===== config.mk =====
export PLATFORM = asap7
export DESIGN_NAME = serial_adder
export DESIGN_NICKNAME = d
export VERILOG_FILES = /design/src/rtl/serial_adder.sv
export SDC_FILE = /design/constraint.sdc
export NUM_CORES = 1
export LEC_CHECK = 0
export ABC_AREA = 1
export ABC_CLOCK_PERIOD_IN_PS = 252
export BUFFER_PORTS_ARGS = -buffer_cell BUFx2_ASAP7_75t_R
export CAP_MARGIN = 5
export CORE_MARGIN = 1.2
export CORE_UTILIZATION = 40
export CORNER = TC
export DETAILED_ROUTE_END_ITERATION = 10
export PLACE_DENSITY = 0.72
export SLEW_MARGIN = 20
export SYNTH_ARGS = -nofsm -noshare
export SYNTH_HDL_FRONTEND = slang
export SYNTH_SLANG_ARGS = --single-unit

===== constraint.sdc =====
# times in ps, capacitances in fF
create_clock -name clk -period 252 [get_ports clk]
set_input_delay 25.2 -clock clk [delete_from_list [all_inputs] [get_ports clk]]
set_output_delay 25.2 -clock clk [all_outputs]
set_load 0.5 [all_outputs]

===== src/rtl/serial_adder.sv =====
// Bit-serial adder: one full-adder cell, WIDTH cycles per add, LSB first.
// Optional subtract mode enabled by defining SERIAL_ADDER_SUB_EN (adds input port sub).
module serial_adder #(
  parameter int unsigned WIDTH = 8
) (
  input  logic             clk,
  input  logic             rst,
  input  logic             start,
  input  logic [WIDTH-1:0] A,
  input  logic [WIDTH-1:0] B,
  input  logic             Cin,
`ifdef SERIAL_ADDER_SUB_EN
  input  logic             sub,
`endif
  output logic             busy,
  output logic             done,
  output logic [WIDTH-1:0] Sum,
  output logic             Cout
);

  localparam int unsigned CntW = (WIDTH > 1) ? $clog2(WIDTH) : 1;
  typedef logic [CntW-1:0] cnt_t;
  localparam cnt_t LastCnt = cnt_t'(WIDTH - 1);

  typedef enum logic [1:0] {StIdle, StAdd, StDone} state_e;

  state_e           state_q, state_d;
  logic [WIDTH-1:0] a_q, a_d, b_q, b_d;
  logic [WIDTH-1:0] sum_sr_q, sum_sr_d;
  logic [WIDTH-1:0] sum_q, sum_d;
  logic             carry_q, carry_d;
  logic             cout_q, cout_d;
  cnt_t             count_q, count_d;

  logic [WIDTH-1:0] b_load;
  logic             carry_load;
  logic             bit_s, bit_c;
  logic [WIDTH-1:0] sum_shift;

  // Subtraction is A + ~B + 1: invert B and force the carry-in on capture.
`ifdef SERIAL_ADDER_SUB_EN
  assign b_load     = sub ? ~B : B;
  assign carry_load = sub ? 1'b1 : Cin;
`else
  assign b_load     = B;
  assign carry_load = Cin;
`endif

  assign bit_s     = a_q[0] ^ b_q[0] ^ carry_q;
  assign bit_c     = (a_q[0] & b_q[0]) | (b_q[0] & carry_q) | (a_q[0] & carry_q);
  assign sum_shift = {bit_s, sum_sr_q[WIDTH-1:1]};

  always_comb begin
    state_d  = state_q;
    a_d      = a_q;
    b_d      = b_q;
    sum_sr_d = sum_sr_q;
    sum_d    = sum_q;
    carry_d  = carry_q;
    cout_d   = cout_q;
    count_d  = count_q;
    unique case (state_q)
      StIdle, StDone: begin
        if (start) begin
          state_d = StAdd;
          a_d     = A;
          b_d     = b_load;
          carry_d = carry_load;
          count_d = '0;
        end else begin
          state_d = StIdle;
        end
      end
      StAdd: begin
        a_d      = a_q >> 1;
        b_d      = b_q >> 1;
        sum_sr_d = sum_shift;
        carry_d  = bit_c;
        count_d  = count_q + cnt_t'(1);
        if (count_q == LastCnt) begin
          state_d = StDone;
          sum_d   = sum_shift;
          cout_d  = bit_c;
        end
      end
      default: state_d = StIdle;
    endcase
  end

  always_ff @(posedge clk or posedge rst) begin
    if (rst) begin
      state_q  <= StIdle;
      a_q      <= '0;
      b_q      <= '0;
      sum_sr_q <= '0;
      sum_q    <= '0;
      carry_q  <= 1'b0;
      cout_q   <= 1'b0;
      count_q  <= '0;
    end else begin
      state_q  <= state_d;
      a_q      <= a_d;
      b_q      <= b_d;
      sum_sr_q <= sum_sr_d;
      sum_q    <= sum_d;
      carry_q  <= carry_d;
      cout_q   <= cout_d;
      count_q  <= count_d;
    end
  end

  assign busy = (state_q == StAdd);
  assign done = (state_q == StDone);
  assign Sum  = sum_q;
  assign Cout = cout_q;

endmodule


## Word-level counts from Yosys, hierarchy flattened

Index checks and enable logic that the tools add are counted.

- Flip-flop bits (word level): 39
- Bits in latches: 0
- Bits in writable memories: 0
- Bits in read-only memories: 0
- Input port bits: 20
- Logic and storage cells: 37
- Memories kept: 0

- Add/sub/neg operators: 1
- Multiply operators: 0
- Div/mod/pow operators: 0
- Order comparisons: 0
- Equal/unequal tests: 5
- Shift operators: 0
- Muxes and demuxes: 11
- Bitwise logic cells: 7
- Reduce and logical (&&, ||, !) cells: 5

Operator list:

| cell | count |
|---|---|
| $pmux W8 S2 | 2 |
| $mux W8 | 2 |
| $pmux W3 S2 | 1 |
| $pmux W2 S2 | 1 |
| $reduce_and A2 Y1 | 2 |
| $add A3 B1 Y3 const B | 1 |
| $and A1 B1 Y1 | 3 |
| $eq A3 B3 Y1 const B | 1 |
| $mux W3 | 1 |
| $eq A2 B1 Y1 const B | 1 |
| $eq A2 B2 Y1 const B | 1 |
| $logic_not A2 Y1 | 1 |
| $mux W1 | 2 |
| $mux W2 | 1 |
| $ne A2 B1 Y1 const B | 1 |
| $ne A2 B2 Y1 const B | 1 |
| $or A1 B1 Y1 | 2 |
| $pmux W1 S2 | 1 |
| $reduce_bool A2 Y1 | 1 |
| $reduce_or A2 Y1 | 1 |
| $xor A1 B1 Y1 | 2 |

## Longest topological paths before layout

Gate-level depths: netlist of run 1.

- Depth in word-level cells: 4
- Mapped depth: 6
- Gate-level depth less buffers: 5

## Worst setup path before layout of run 1

OpenSTA, ideal clock, no wires.

- Path type: register -> register
- Start: register state_q[0]
- End: register b_q[0]
- Library setup time: 20.5 ps
- Arrival time: 215.0 ps
- Required time: 231.5 ps
- Setup slack: 16.5 ps
- Cell stages (with the launch flop): 7
- Path buffers: 1
- Clock period less this slack: 235.5 ps
- Cell sequence: DFFASRHQNx1 -> NAND2x2 -> INVx4 -> NOR2x2 -> BUFx6f -> NAND2x1 -> NAND2x2

- Cells in the longest elaborated chain, start to end: 4
- Elaborated cells on any way between the ends: 8

RTL lines:

| element | line | source |
|---|---|---|
| start: declaration | 27 | `state_e state_q, state_d;` |
| start signal: assignment | 92 | `state_q <= StIdle;` |
| start signal: assignment | 101 | `state_q <= state_d;` |
| $eq A2 B2 Y1 / $logic_not A2 Y1 (equally long branches) | 62 | `unique case (state_q)` |
| $reduce_or A2 Y1 | 62 |  |
| $ne A2 B2 Y1 (no source line) / $reduce_bool A2 Y1 (equally long branches) | n/a |  |
| $reduce_and A2 Y1 (no source line) | n/a |  |
| end signal: assignment | 94 | `b_q <= '0;` |
| end signal: assignment | 103 | `b_q <= b_d;` |
| end: declaration | 28 | `logic [WIDTH-1:0] a_q, a_d, b_q, b_d;` |

Several ways; a longest one is shown, not always the timed one.
A chain may end at the register's enable or synchronous reset.

## Worst setup path after layout of run 1

- Start: register state_q[0]
- End: register sum_sr_q[4]

- Cells in the longest elaborated chain, start to end: 1

RTL lines:

| element | line | source |
|---|---|---|
| $eq A2 B1 Y1 | 62 |  |
| end signal: assignment | 104 | `sum_sr_q <= sum_sr_d;` |
| end: declaration | 29 | `logic [WIDTH-1:0] sum_sr_q, sum_sr_d;` |

Every way passes these cells.

==> qor.csv, run 1 <==
stage,metric,value,unit
worst_hold_path,holdCritPathClass,input pin to flip-flop,
routing,first_pass_iters,2,
routing,routed_wl,484,um
finish,diodes,0,
pwr,p_leak,23.2,nW
critical_path,worstPathArrival,276,ps
routing,route.detailed.drc,0,
clocking,insertion_delay,52,ps
timing,drv_slew,0,
logic_synthesis,syn_inst,198,
finish,final_common_cell,BUFx2,
critical_path,rr_worst_depth,6,
clocking,numCtsBuffers,5,
routing,wl_m3,235,um
finish,drive_above_1_share,0.275,
floorplanning,io_pins,31,
logic_synthesis,synthSimpleGateAreaFrac,0.249,
routing,drt-m2-wl,195,um
timing,hold_viol_final,0,
timing,period_share,0.957,
timing,setup_viol,0,
critical_path,r2r_start,state_q[0],
logic_synthesis,synth_compound_area_frac,0.154,
logic_synthesis,synth_adder_area_share,0.00697,
worst_hold_path,min-delay-start,A[4],
timing,fmax,4.15,GHz
finish,layout_common_cells,"BUFx2 (58), NAND2x1 (42), INVx1 (40)",
critical_path,worstPathCellList,"BUFx3, INVx1, NAND2x2, BUFx6f, NOR2x1, AO21x1",
status,status,"complete, no violations",
finish,design_area,37.9,um2
floorplanning,rows,31,
logic_synthesis,yosys.area.top_type_share,0.492,
critical_path,crit_type,flip-flop to flip-flop,
place,dp.cells,327,
timing,min_period,241,ps
timing,setup_ws,10.9,ps
critical_path,crit_path_max_fanout,12,
place,gp_congestion,0.516,
finish,fillers,388,
timing,skew,5.34,ps
logic_synthesis,yosys.area.top_type,DFFASRHQNx1,
routing,antenna_left,0,
finish,final_util,0.534,
global_route,m4_usage,0.0205,
floorplanning,die_area,120,um2
floorplanning,start_util,0.413,
logic_synthesis,synth_comb_area_leader,simple AND/OR/NAND/NOR gates,
worst_hold_path,holdPathStages,4,
place,placed_cell_area,35.1,um2
clocking,clock-sinks,38,
finish,area_growth,29.4,%
timing,worst_slew_pin_slew,118,ps
clocking,clk_pin_slew,35,ps
logic_synthesis,ys_seq_area_frac,0.492,
critical_path,required,287,ps
logic_synthesis,ys_ff_latch,38,
logic_synthesis,synth_xor_area_frac,0.00548,
place,dp_hpwl,328,um
routing,via_count,1960,
critical_path,critical_path.top_delay_family,buffers and inverters,
global_route,grt-busiest-layer,M2,
global_route,grt_util_m2,0.115,
critical_path,r2r_end,sum_sr_q[4],
critical_path,rrSetupSlack,11,ps
global_route,grtUsagem3,0.103,
logic_synthesis,yosys_warnings,1,
clocking,root_buffer,BUFx2,
critical_path,crit_buf_inv,3,
critical_path,path_depth,6,
job,maxCapViolCount,0,
critical_path,cp_slowest_stage_delay,75,ps
critical_path,slowest_stage,DFFASRHQNx1,
logic_synthesis,yosys-top-cells-area,"DFFASRHQNx1 (49%), NAND2x1 (13%), AOI22x1 (7.5%)",
finish,final_cells,360,
routing,drt-vias-per-instance,5.44,
pwr,vdd_drop_max,4.79,mV
clocking,htree_levels,2,
floorplanning,die_y,11.0,um
timing,rsz0062_at_grt,no,
place,place_ws,21.8,ps
floorplanning,dieWidth,11.0,um
worst_hold_path,holdPathEnd,a_q[4],
global_route,grt_max_degree,39,
floorplanning,coreArea,71.0,um2
global_route,grt_pass1_vias,1896,
global_route,grt.overflow.total,0,
routing,wl_m4,38,um
logic_synthesis,ys_types,22,
finish,fin_nets,318,
clocking,clockBufferDepth,2,
routing,dr.first_iter.drc_count,20,
finish,multi_input_area,12.1,um2
place,port_buffers,30,
global_route,grt_pass1_wl,827,um
routing,post_drt_wl_per_cell,1.34,um
timing,setup_tns,0,ps
global_route,track_usage,0.0518,
clocking,cts_tree,done,
finish,seq_area,14.4,um2
critical_path,crit_path_start_kind,flip-flop,
pwr,p_per_area,24400,mW/mm2
critical_path,crit_path_end_kind,flip-flop,
timing,slew_headroom,0.631,
logic_synthesis,avgSynthCellArea,0.148,um2
logic_synthesis,synth_area,29.3,um2
[worst min-delay path, cell delays in order]
cell and delay, ps:
BUFx2 15, BUFx2 18, AOI22x1 8, NAND2x1 8
[worst max path at each step]
stage	startpoint	end	slack (ps)
floorplan	state_q[0]	b_q[0]	16
global placement	state_q[0]	Sum[4]	27
detailed placement	state_q[0]	Sum[4]	22
CTS	state_q[1]	busy	3
global route	state_q[1]	busy	4
finish	state_q[0]	sum_sr_q[4]	11
[layout make-up]
cell class / instances / share of cell area
Clock buffer: 8 / 0.0216
Inverter: 42 / 0.0500
Multi-Input combinational cell: 108 / 0.321
Sequential cell: 38 / 0.380
Tap cell: 62 / 0.0477
Tie cell: 38 / 0.0439
Timing Repair Buffer: 64 / 0.136
[kinds of logic (layout without fill, tap and decap cells)]
kind of cell	after synthesis	count (layout)
buffers and inverters	51	114
other	1	38
XOR/XNOR	1	1
flip-flops	38	38
AO/OA/AOI/OAI	36	36
AND/OR/NAND/NOR	70	70
adder cells (fa/ha/maj)	1	1
[sequential cells by signal (all words and copies together) (netlist names)]
| name | cells |
|---|---|
| carry_q | 1 |
| a_q | 8 |
| Sum | 8 |
| b_q | 8 |
| count_q | 3 |
| sum_sr_q | 7 |
| Cout | 1 |
| state_q | 2 |
[where the power goes]
group / total, mW / internal, mW / switching, mW
combinational: 0.499 / 0.194 / 0.305
sequential: 0.316 / 0.276 / 0.0395
clock: 0.110 / 0.0539 / 0.0565
total: 0.925 / 0.524 / 0.401
[cells in the mapped netlist]
| library cell | number |
|---|---|
| NAND2x1 | 42 |
| INVx1 | 40 |
| DFFASRHQNx1 | 38 |
| AOI22x1 | 15 |
| NOR2x1 | 11 |
| NAND3x1 | 10 |
| OAI21x1 | 9 |
| AO21x1 | 7 |
| BUFx2 | 4 |
| BUFx3 | 4 |
| NAND2x2 | 4 |
| OAI22x1 | 3 |
| NOR2x2 | 2 |
| AOI21x1 | 1 |
| BUFx6f | 1 |
| FAx1 | 1 |
| INVx2 | 1 |
| INVx4 | 1 |
| NOR3x1 | 1 |
| OA21x2 | 1 |
| TIEHIx1 | 1 |
| XNOR2x2 | 1 |
[through the flow]
| stage | hold slack (ps) | total power [mW] |
|---|---|---|
| floorplan | 28.4 | 0.729 |
| global placement | 47.0 | 0.794 |
| detailed placement | 47.3 | 0.800 |
| CTS | 0.690 | 0.919 |
| global route | 0.215 | 0.966 |
| finish | 1.68 | 0.925 |
[metal layers]
metal	part of all wire	up-vias
M7	0	-
M6	0	0
M5	0.031	0
M4	0.079	16
M3	0.49	104
M2	0.40	1076
M1	-	764
[timing repair]
action / 4_1_cts / 5_1_grt
endpoints found under the setup margin: 1 / 1
gates cloned: 0 / 1
gates resized for setup: 1 / 1
setup buffers: 2 / 0
hold endpoints to repair: 17 / 5
hold buffers: 17 / 5
No activity file was read; power rests on OpenSTA's default activity.
==> inputs of run 2 (changes only) <==
--- a/config.mk
+++ b/config.mk
@@ -8,12 +8,13 @@
 export ABC_AREA = 1
 export ABC_CLOCK_PERIOD_IN_PS = 252
 export BUFFER_PORTS_ARGS = -buffer_cell BUFx2_ASAP7_75t_R
-export CAP_MARGIN = 5
+export CAP_MARGIN = 20
 export CORE_MARGIN = 1.2
 export CORE_UTILIZATION = 40
 export CORNER = TC
 export DETAILED_ROUTE_END_ITERATION = 10
 export PLACE_DENSITY = 0.72
+export SETUP_SLACK_MARGIN = 50.0
 export SLEW_MARGIN = 20
 export SYNTH_ARGS = -nofsm -noshare
 export SYNTH_HDL_FRONTEND = slang
==> run 2 against run 1 <==
  * Clock power is essentially flat
  * Combinational power grew 41%
  * Maximum frequency grew 9.0%
  * Largest cell class unchanged
  * Highest routed layer unchanged
==> qor.csv, run 2 (synthesis results as in run 1) <==
stage,metric,value,unit
job,maxCapViolCount,0,
worst_hold_path,holdCritPathClass,input pin to async pin,
finish,drive_above_1_share,0.410,
timing,hold_viol_final,0,
timing,min_period,221,ps
routing,first_pass_iters,3,
floorplanning,coreArea,71.0,um2
floorplanning,die_area,120,um2
clocking,root_buffer,BUFx2,
routing,route.detailed.drc,0,
critical_path,worstPathCellList,"BUFx3, INVx2, BUFx6f, NAND2x2, BUFx6f, BUFx12f, OAI21x1, NAND2x1",
place,port_buffers,30,
global_route,grt-busiest-layer,M2,
pwr,p_leak,29.6,nW
clocking,numCtsBuffers,5,
critical_path,rrSetupSlack,31,ps
timing,setup_tns,0,ps
global_route,m4_usage,0.0136,
timing,slew_headroom,0.633,
pwr,p_per_area,26300,mW/mm2
critical_path,r2r_end,Sum[0],
place,gp_congestion,0.543,
finish,multi_input_area,13.6,um2
global_route,grtUsagem3,0.129,
critical_path,crit_buf_inv,5,
global_route,grt_max_degree,39,
timing,fmax,4.52,GHz
finish,final_cells,391,
clocking,htree_levels,2,
place,placed_cell_area,35.9,um2
place,dp_hpwl,356,um
timing,period_share,0.878,
routing,wl_m4,34,um
finish,area_growth,46.8,%
timing,setup_viol,0,
global_route,track_usage,0.0616,
finish,design_area,43.0,um2
critical_path,slowest_stage,DFFASRHQNx1,
routing,routed_wl,552,um
timing,drv_slew,0,
routing,drt-m2-wl,191,um
finish,fillers,335,
critical_path,worstPathArrival,258,ps
clocking,cts_tree,done,
routing,post_drt_wl_per_cell,1.41,um
finish,layout_common_cells,"BUFx2 (67), DFFASRHQNx1 (38), TIEHIx1 (38)",
critical_path,crit_type,flip-flop to flip-flop,
timing,rsz0062_at_grt,yes,
place,dp.cells,330,
timing,worst_slew_pin_slew,118,ps
routing,wl_m3,294,um
floorplanning,rows,31,
clocking,insertion_delay,54,ps
finish,diodes,0,
critical_path,crit_path_start_kind,flip-flop,
floorplanning,io_pins,31,
timing,skew,6.23,ps
finish,fin_nets,349,
finish,final_common_cell,BUFx2,
floorplanning,dieWidth,11.0,um
global_route,grt.overflow.total,0,
clocking,clk_pin_slew,38,ps
critical_path,critical_path.top_delay_family,buffers and inverters,
clocking,clockBufferDepth,2,
finish,seq_area,14.4,um2
routing,antenna_left,0,
critical_path,crit_path_end_kind,flip-flop,
routing,via_count,2089,
status,status,"complete, no violations",
critical_path,cp_slowest_stage_delay,61,ps
global_route,grt_util_m2,0.129,
clocking,clock-sinks,38,
critical_path,required,289,ps
floorplanning,start_util,0.413,
critical_path,r2r_start,state_q[0],
global_route,grt_pass1_wl,967,um
routing,drt-vias-per-instance,5.34,
floorplanning,die_y,11.0,um
global_route,grt_pass1_vias,2142,
critical_path,crit_path_frequent_cell,BUFx6f,
routing,dr.first_iter.drc_count,25,
critical_path,rr_worst_depth,8,
critical_path,crit_path_max_fanout,6,
pwr,vdd_drop_max,6.41,mV
-- run 2: cell types whose count changed in the layout (fill, tap and decap cells not counted), moves of 3 or more --
cell	before	now
BUFx12f	1	4
BUFx2	58	67
BUFx3	8	16
BUFx6f	2	11
INVx1	40	36
INVx2	1	5
NAND2x1	42	29
NAND2x2	4	18
NAND3x1	10	6
NAND3x2	0	4
-- run 2: worst min-delay path, stage by stage --
cell and delay (ps):
BUFx2 15, INVx1 7, BUFx3 50
-- run 2: cell type report --
type | count | share of cell area
Sequential cell | 38 | 0.335
Multi-Input combinational cell | 109 | 0.317
Timing Repair Buffer | 94 | 0.202
Inverter | 42 | 0.0455
Tap cell | 62 | 0.0421
Tie cell | 38 | 0.0387
Clock buffer | 7 | 0.0173
Clock inverter | 1 | 0.00204
-- run 2: worst max path at each step --
stage / startpoint / depth (start not counted) / end / slack (ps)
after floorplan: state_q[0] / 6 / b_q[0] / 18
after global placement: state_q[0] / 5 / Sum[6] / 29
after detailed placement: state_q[0] / 5 / Cout / 24
after CTS: state_q[0] / 4 / busy / 31
after global routing: state_q[0] / 4 / busy / 24
final: state_q[0] / 8 / Sum[0] / 31
-- run 2: where the power goes --
part           leakage [nW]  switching (mW)  total (mW)  internal, mW
Combinational          22.4           0.388       0.704         0.317
Clock                 0.989          0.0609       0.113        0.0519
Sequential             6.24          0.0356       0.311         0.276
Total                  29.6           0.484        1.13         0.645
-- run 2: routing by layer --
layer | vias to the layer above | share of wire
M1 | 823 | -
M7 | - | 0
M2 | 1139 | 0.35
M4 | 27 | 0.062
M6 | 0 | 0
M5 | 0 | 0.056
M3 | 100 | 0.53
-- run 2: per-stage QoR --
stage               setup WS, ps  utilization  power [mW]  hold slack (ps)
finish                      30.8        0.606        1.13            0.627
CTS                         31.3        0.597        1.11            0.271
detailed placement          23.8        0.506       0.839             47.6
floorplan                   18.3            -       0.764             28.4
global route                23.7        0.606        1.17           -0.141
global placement            28.7        0.506       0.831             47.6
-- run 2: repair_timing --
action	in CTS	in global routing
endpoints found under the hold margin	17	2
setup buffers	14	0
resized for setup	30	8
setup endpoints to repair	38	39
hold buffers	31	2
gates cloned	6	0
pin swaps	16	7
==> inputs of run 3 (changes only) <==
--- a/config.mk
+++ b/config.mk
@@ -10,10 +10,10 @@
 export BUFFER_PORTS_ARGS = -buffer_cell BUFx2_ASAP7_75t_R
 export CAP_MARGIN = 20
 export CORE_MARGIN = 1.2
-export CORE_UTILIZATION = 40
+export CORE_UTILIZATION = 50
 export CORNER = TC
 export DETAILED_ROUTE_END_ITERATION = 10
-export PLACE_DENSITY = 0.72
+export PLACE_DENSITY = 0.83
 export SETUP_SLACK_MARGIN = 50.0
 export SLEW_MARGIN = 20
 export SYNTH_ARGS = -nofsm -noshare
==> run 3 against run 2 <==
  * The run now ends with negative hold slack unresolved
  * Register-to-register slack got worse by 2 ps
  * Critical path depth fell by 1
  * Worst hold slack got worse by 1.8 ps
  * Maximum frequency fell by 1.1%
  * Die area fell by 16%
  * Combinational power fell by 6.5%
  * Via count barely moved
  * Total power fell by 3.9%
  * Sequential share of layout area rose by 1.4 points
  * Routed wire length rose by 1.3%
  * Clock skew fell by 0.66 ps
==> qor.csv, run 3 (synthesis results as in run 1) <==
stage,metric,value,unit
clocking,clockBufferDepth,2,
critical_path,rr_worst_depth,7,
timing,setup_viol,0,
routing,via_count,2090,
place,dp_hpwl,337,um
critical_path,required,288,ps
pwr,p_per_area,26300,mW/mm2
clocking,root_buffer,BUFx2,
critical_path,crit_type,flip-flop to flip-flop,
clocking,insertion_delay,54,ps
timing,hold_viol_final,3,
global_route,grt_max_degree,39,
finish,area_growth,40.7,%
routing,antenna_left,0,
timing,drv_slew,0,
finish,final_util,0.748,
floorplanning,dieWidth,10.1,um
floorplanning,start_util,0.531,
timing,rsz0062_at_grt,yes,
routing,drt-vias-per-instance,5.59,
timing,fmax,4.47,GHz
place,port_buffers,30,
timing,slew_headroom,0.605,
clocking,cts_tree,done,
routing,dr.first_iter.drc_count,23,
pwr,power.total,1.08,mW
clocking,clk_pin_slew,37,ps
global_route,track_usage,0.0698,
routing,post_drt_wl_per_cell,1.49,um
critical_path,crit_path_start,state_q[0],
global_route,grt_pass1_vias,1959,
floorplanning,die_area,101,um2
pwr,p_leak,27.7,nW
finish,layout_common_cells,"BUFx2 (63), DFFASRHQNx1 (38), TIEHIx1 (38)",
critical_path,r2r_start,state_q[0],
finish,fillers,233,
critical_path,crit_path_start_kind,flip-flop,
timing,worst_slew_pin_slew,126,ps
finish,diodes,0,
job,maxCapViolCount,0,
timing,min_period,224,ps
finish,final_common_cell,BUFx2,
critical_path,crit_path_max_fanout,8,
floorplanning,die_y,10.1,um
global_route,grtUsagem3,0.142,
critical_path,worstPathArrival,259,ps
global_route,grt-busiest-layer,M2,
place,dp.cells,322,
clocking,clock-sinks,38,
critical_path,rrSetupSlack,28,ps
global_route,m4_usage,0.0170,
finish,fin_nets,340,
timing,setup_tns,0,ps
floorplanning,rows,27,
worst_hold_path,holdCritPathClass,input pin to async pin,
timing,skew,5.57,ps
global_route,grt_pass1_wl,894,um
finish,drive_above_1_share,0.391,
critical_path,r2r_end,a_q[4],
global_route,grt.overflow.total,0,
finish,multi_input_area,13.3,um2
routing,route.detailed.drc,0,
status,status,"complete, but fails checks",
clocking,htree_levels,2,
routing,routed_wl,559,um
status,failed_checks,negative hold slack,
timing,hold-worst-slack,-1.15,ps
pwr,vdd_drop_max,6.69,mV
finish,seq_area,14.4,um2
critical_path,crit_path_end,a_q[4],
place,gp_congestion,0.534,
finish,final_cells,374,
routing,first_pass_iters,4,
clocking,numCtsBuffers,5,
floorplanning,io_pins,31,
floorplanning,coreArea,55.1,um2
global_route,grt_util_m2,0.151,
critical_path,crit_path_end_kind,flip-flop,
timing,period_share,0.887,
## run 3: cell count changes in the layout (fill, tap and decap cells not counted), moves of 3 or more
cell / before / now
BUFx4f: 1 / 4
BUFx2: 67 / 63
NAND3x1: 6 / 10
BUFx6f: 11 / 6
NAND3x2: 4 / 0
NOR2x1: 10 / 6
NOR2x2: 3 / 7
## run 3: critical path, stage by stage, from the launching register on
cell         delay [ps]
DFFASRHQNx1          75
BUFx3                32
NAND2x2              19
INVx4                11
NOR2x2               18
BUFx12f              26
NAND2x2              10
NAND2x1              11
## run 3: stage by stage
stage	setup slack, ps	cell area [um2]	hold slack, ps
2_1_floorplan	18.3	31.6	28.4
4_1_cts	28.7	40.3	0.989
3_5_place_dp	30.8	35.7	47.4
6_report	28.5	41.2	-1.15
5_1_grt	21.6	41.2	-0.169
3_3_place_gp	34.4	35.7	47.4
## run 3: worst min-delay path by stage
| stage | start | to | slack, ps | cells past startpoint |
|---|---|---|---|---|
| 2_1_floorplan | B[1] | b_q[1] | 28 | 2 |
| 3_3_place_gp | A[4] | a_q[4] | 47 | 3 |
| 3_5_place_dp | B[6] | b_q[6] | 47 | 3 |
| 4_1_cts | B[2] | b_q[2] | 1 | 4 |
| 5_1_grt | A[1] | a_q[1] | -0.2 | 4 |
| 6_report | rst | b_q[3] | -1 | 3 |
## run 3: final cells by class
cell class,count,area share
Multi-Input combinational cell,109,0.324
Sequential cell,38,0.350
Tap cell,54,0.0382
Clock buffer,8,0.0198
Inverter,42,0.0478
Timing Repair Buffer,85,0.180
Tie cell,38,0.0403
## run 3: power breakdown
| group | internal (mW) | total, mW | leakage, nW | switching, mW |
|---|---|---|---|---|
| Combinational | 0.281 | 0.658 | 20.5 | 0.377 |
| Sequential | 0.276 | 0.314 | 6.24 | 0.0378 |
| Clock | 0.0538 | 0.113 | 0.955 | 0.0589 |
## run 3: what timing repair did
action | in CTS | in global routing
cloned | 3 | 0
gates resized for setup | 22 | 5
hold endpoints to repair | 17 | 8
setup buffers | 12 | 1
pin swaps | 25 | 10
hold buffers | 20 | 8
endpoints found under the setup margin | 39 | 39
## run 3: routing by layer
metal | vias up | wire length, um
M1 | 809 | -
M2 | 1133 | 191
M3 | 124 | 291
M4 | 24 | 50
M5 | 0 | 25
M6 | 0 | 0
M7 | - | 0
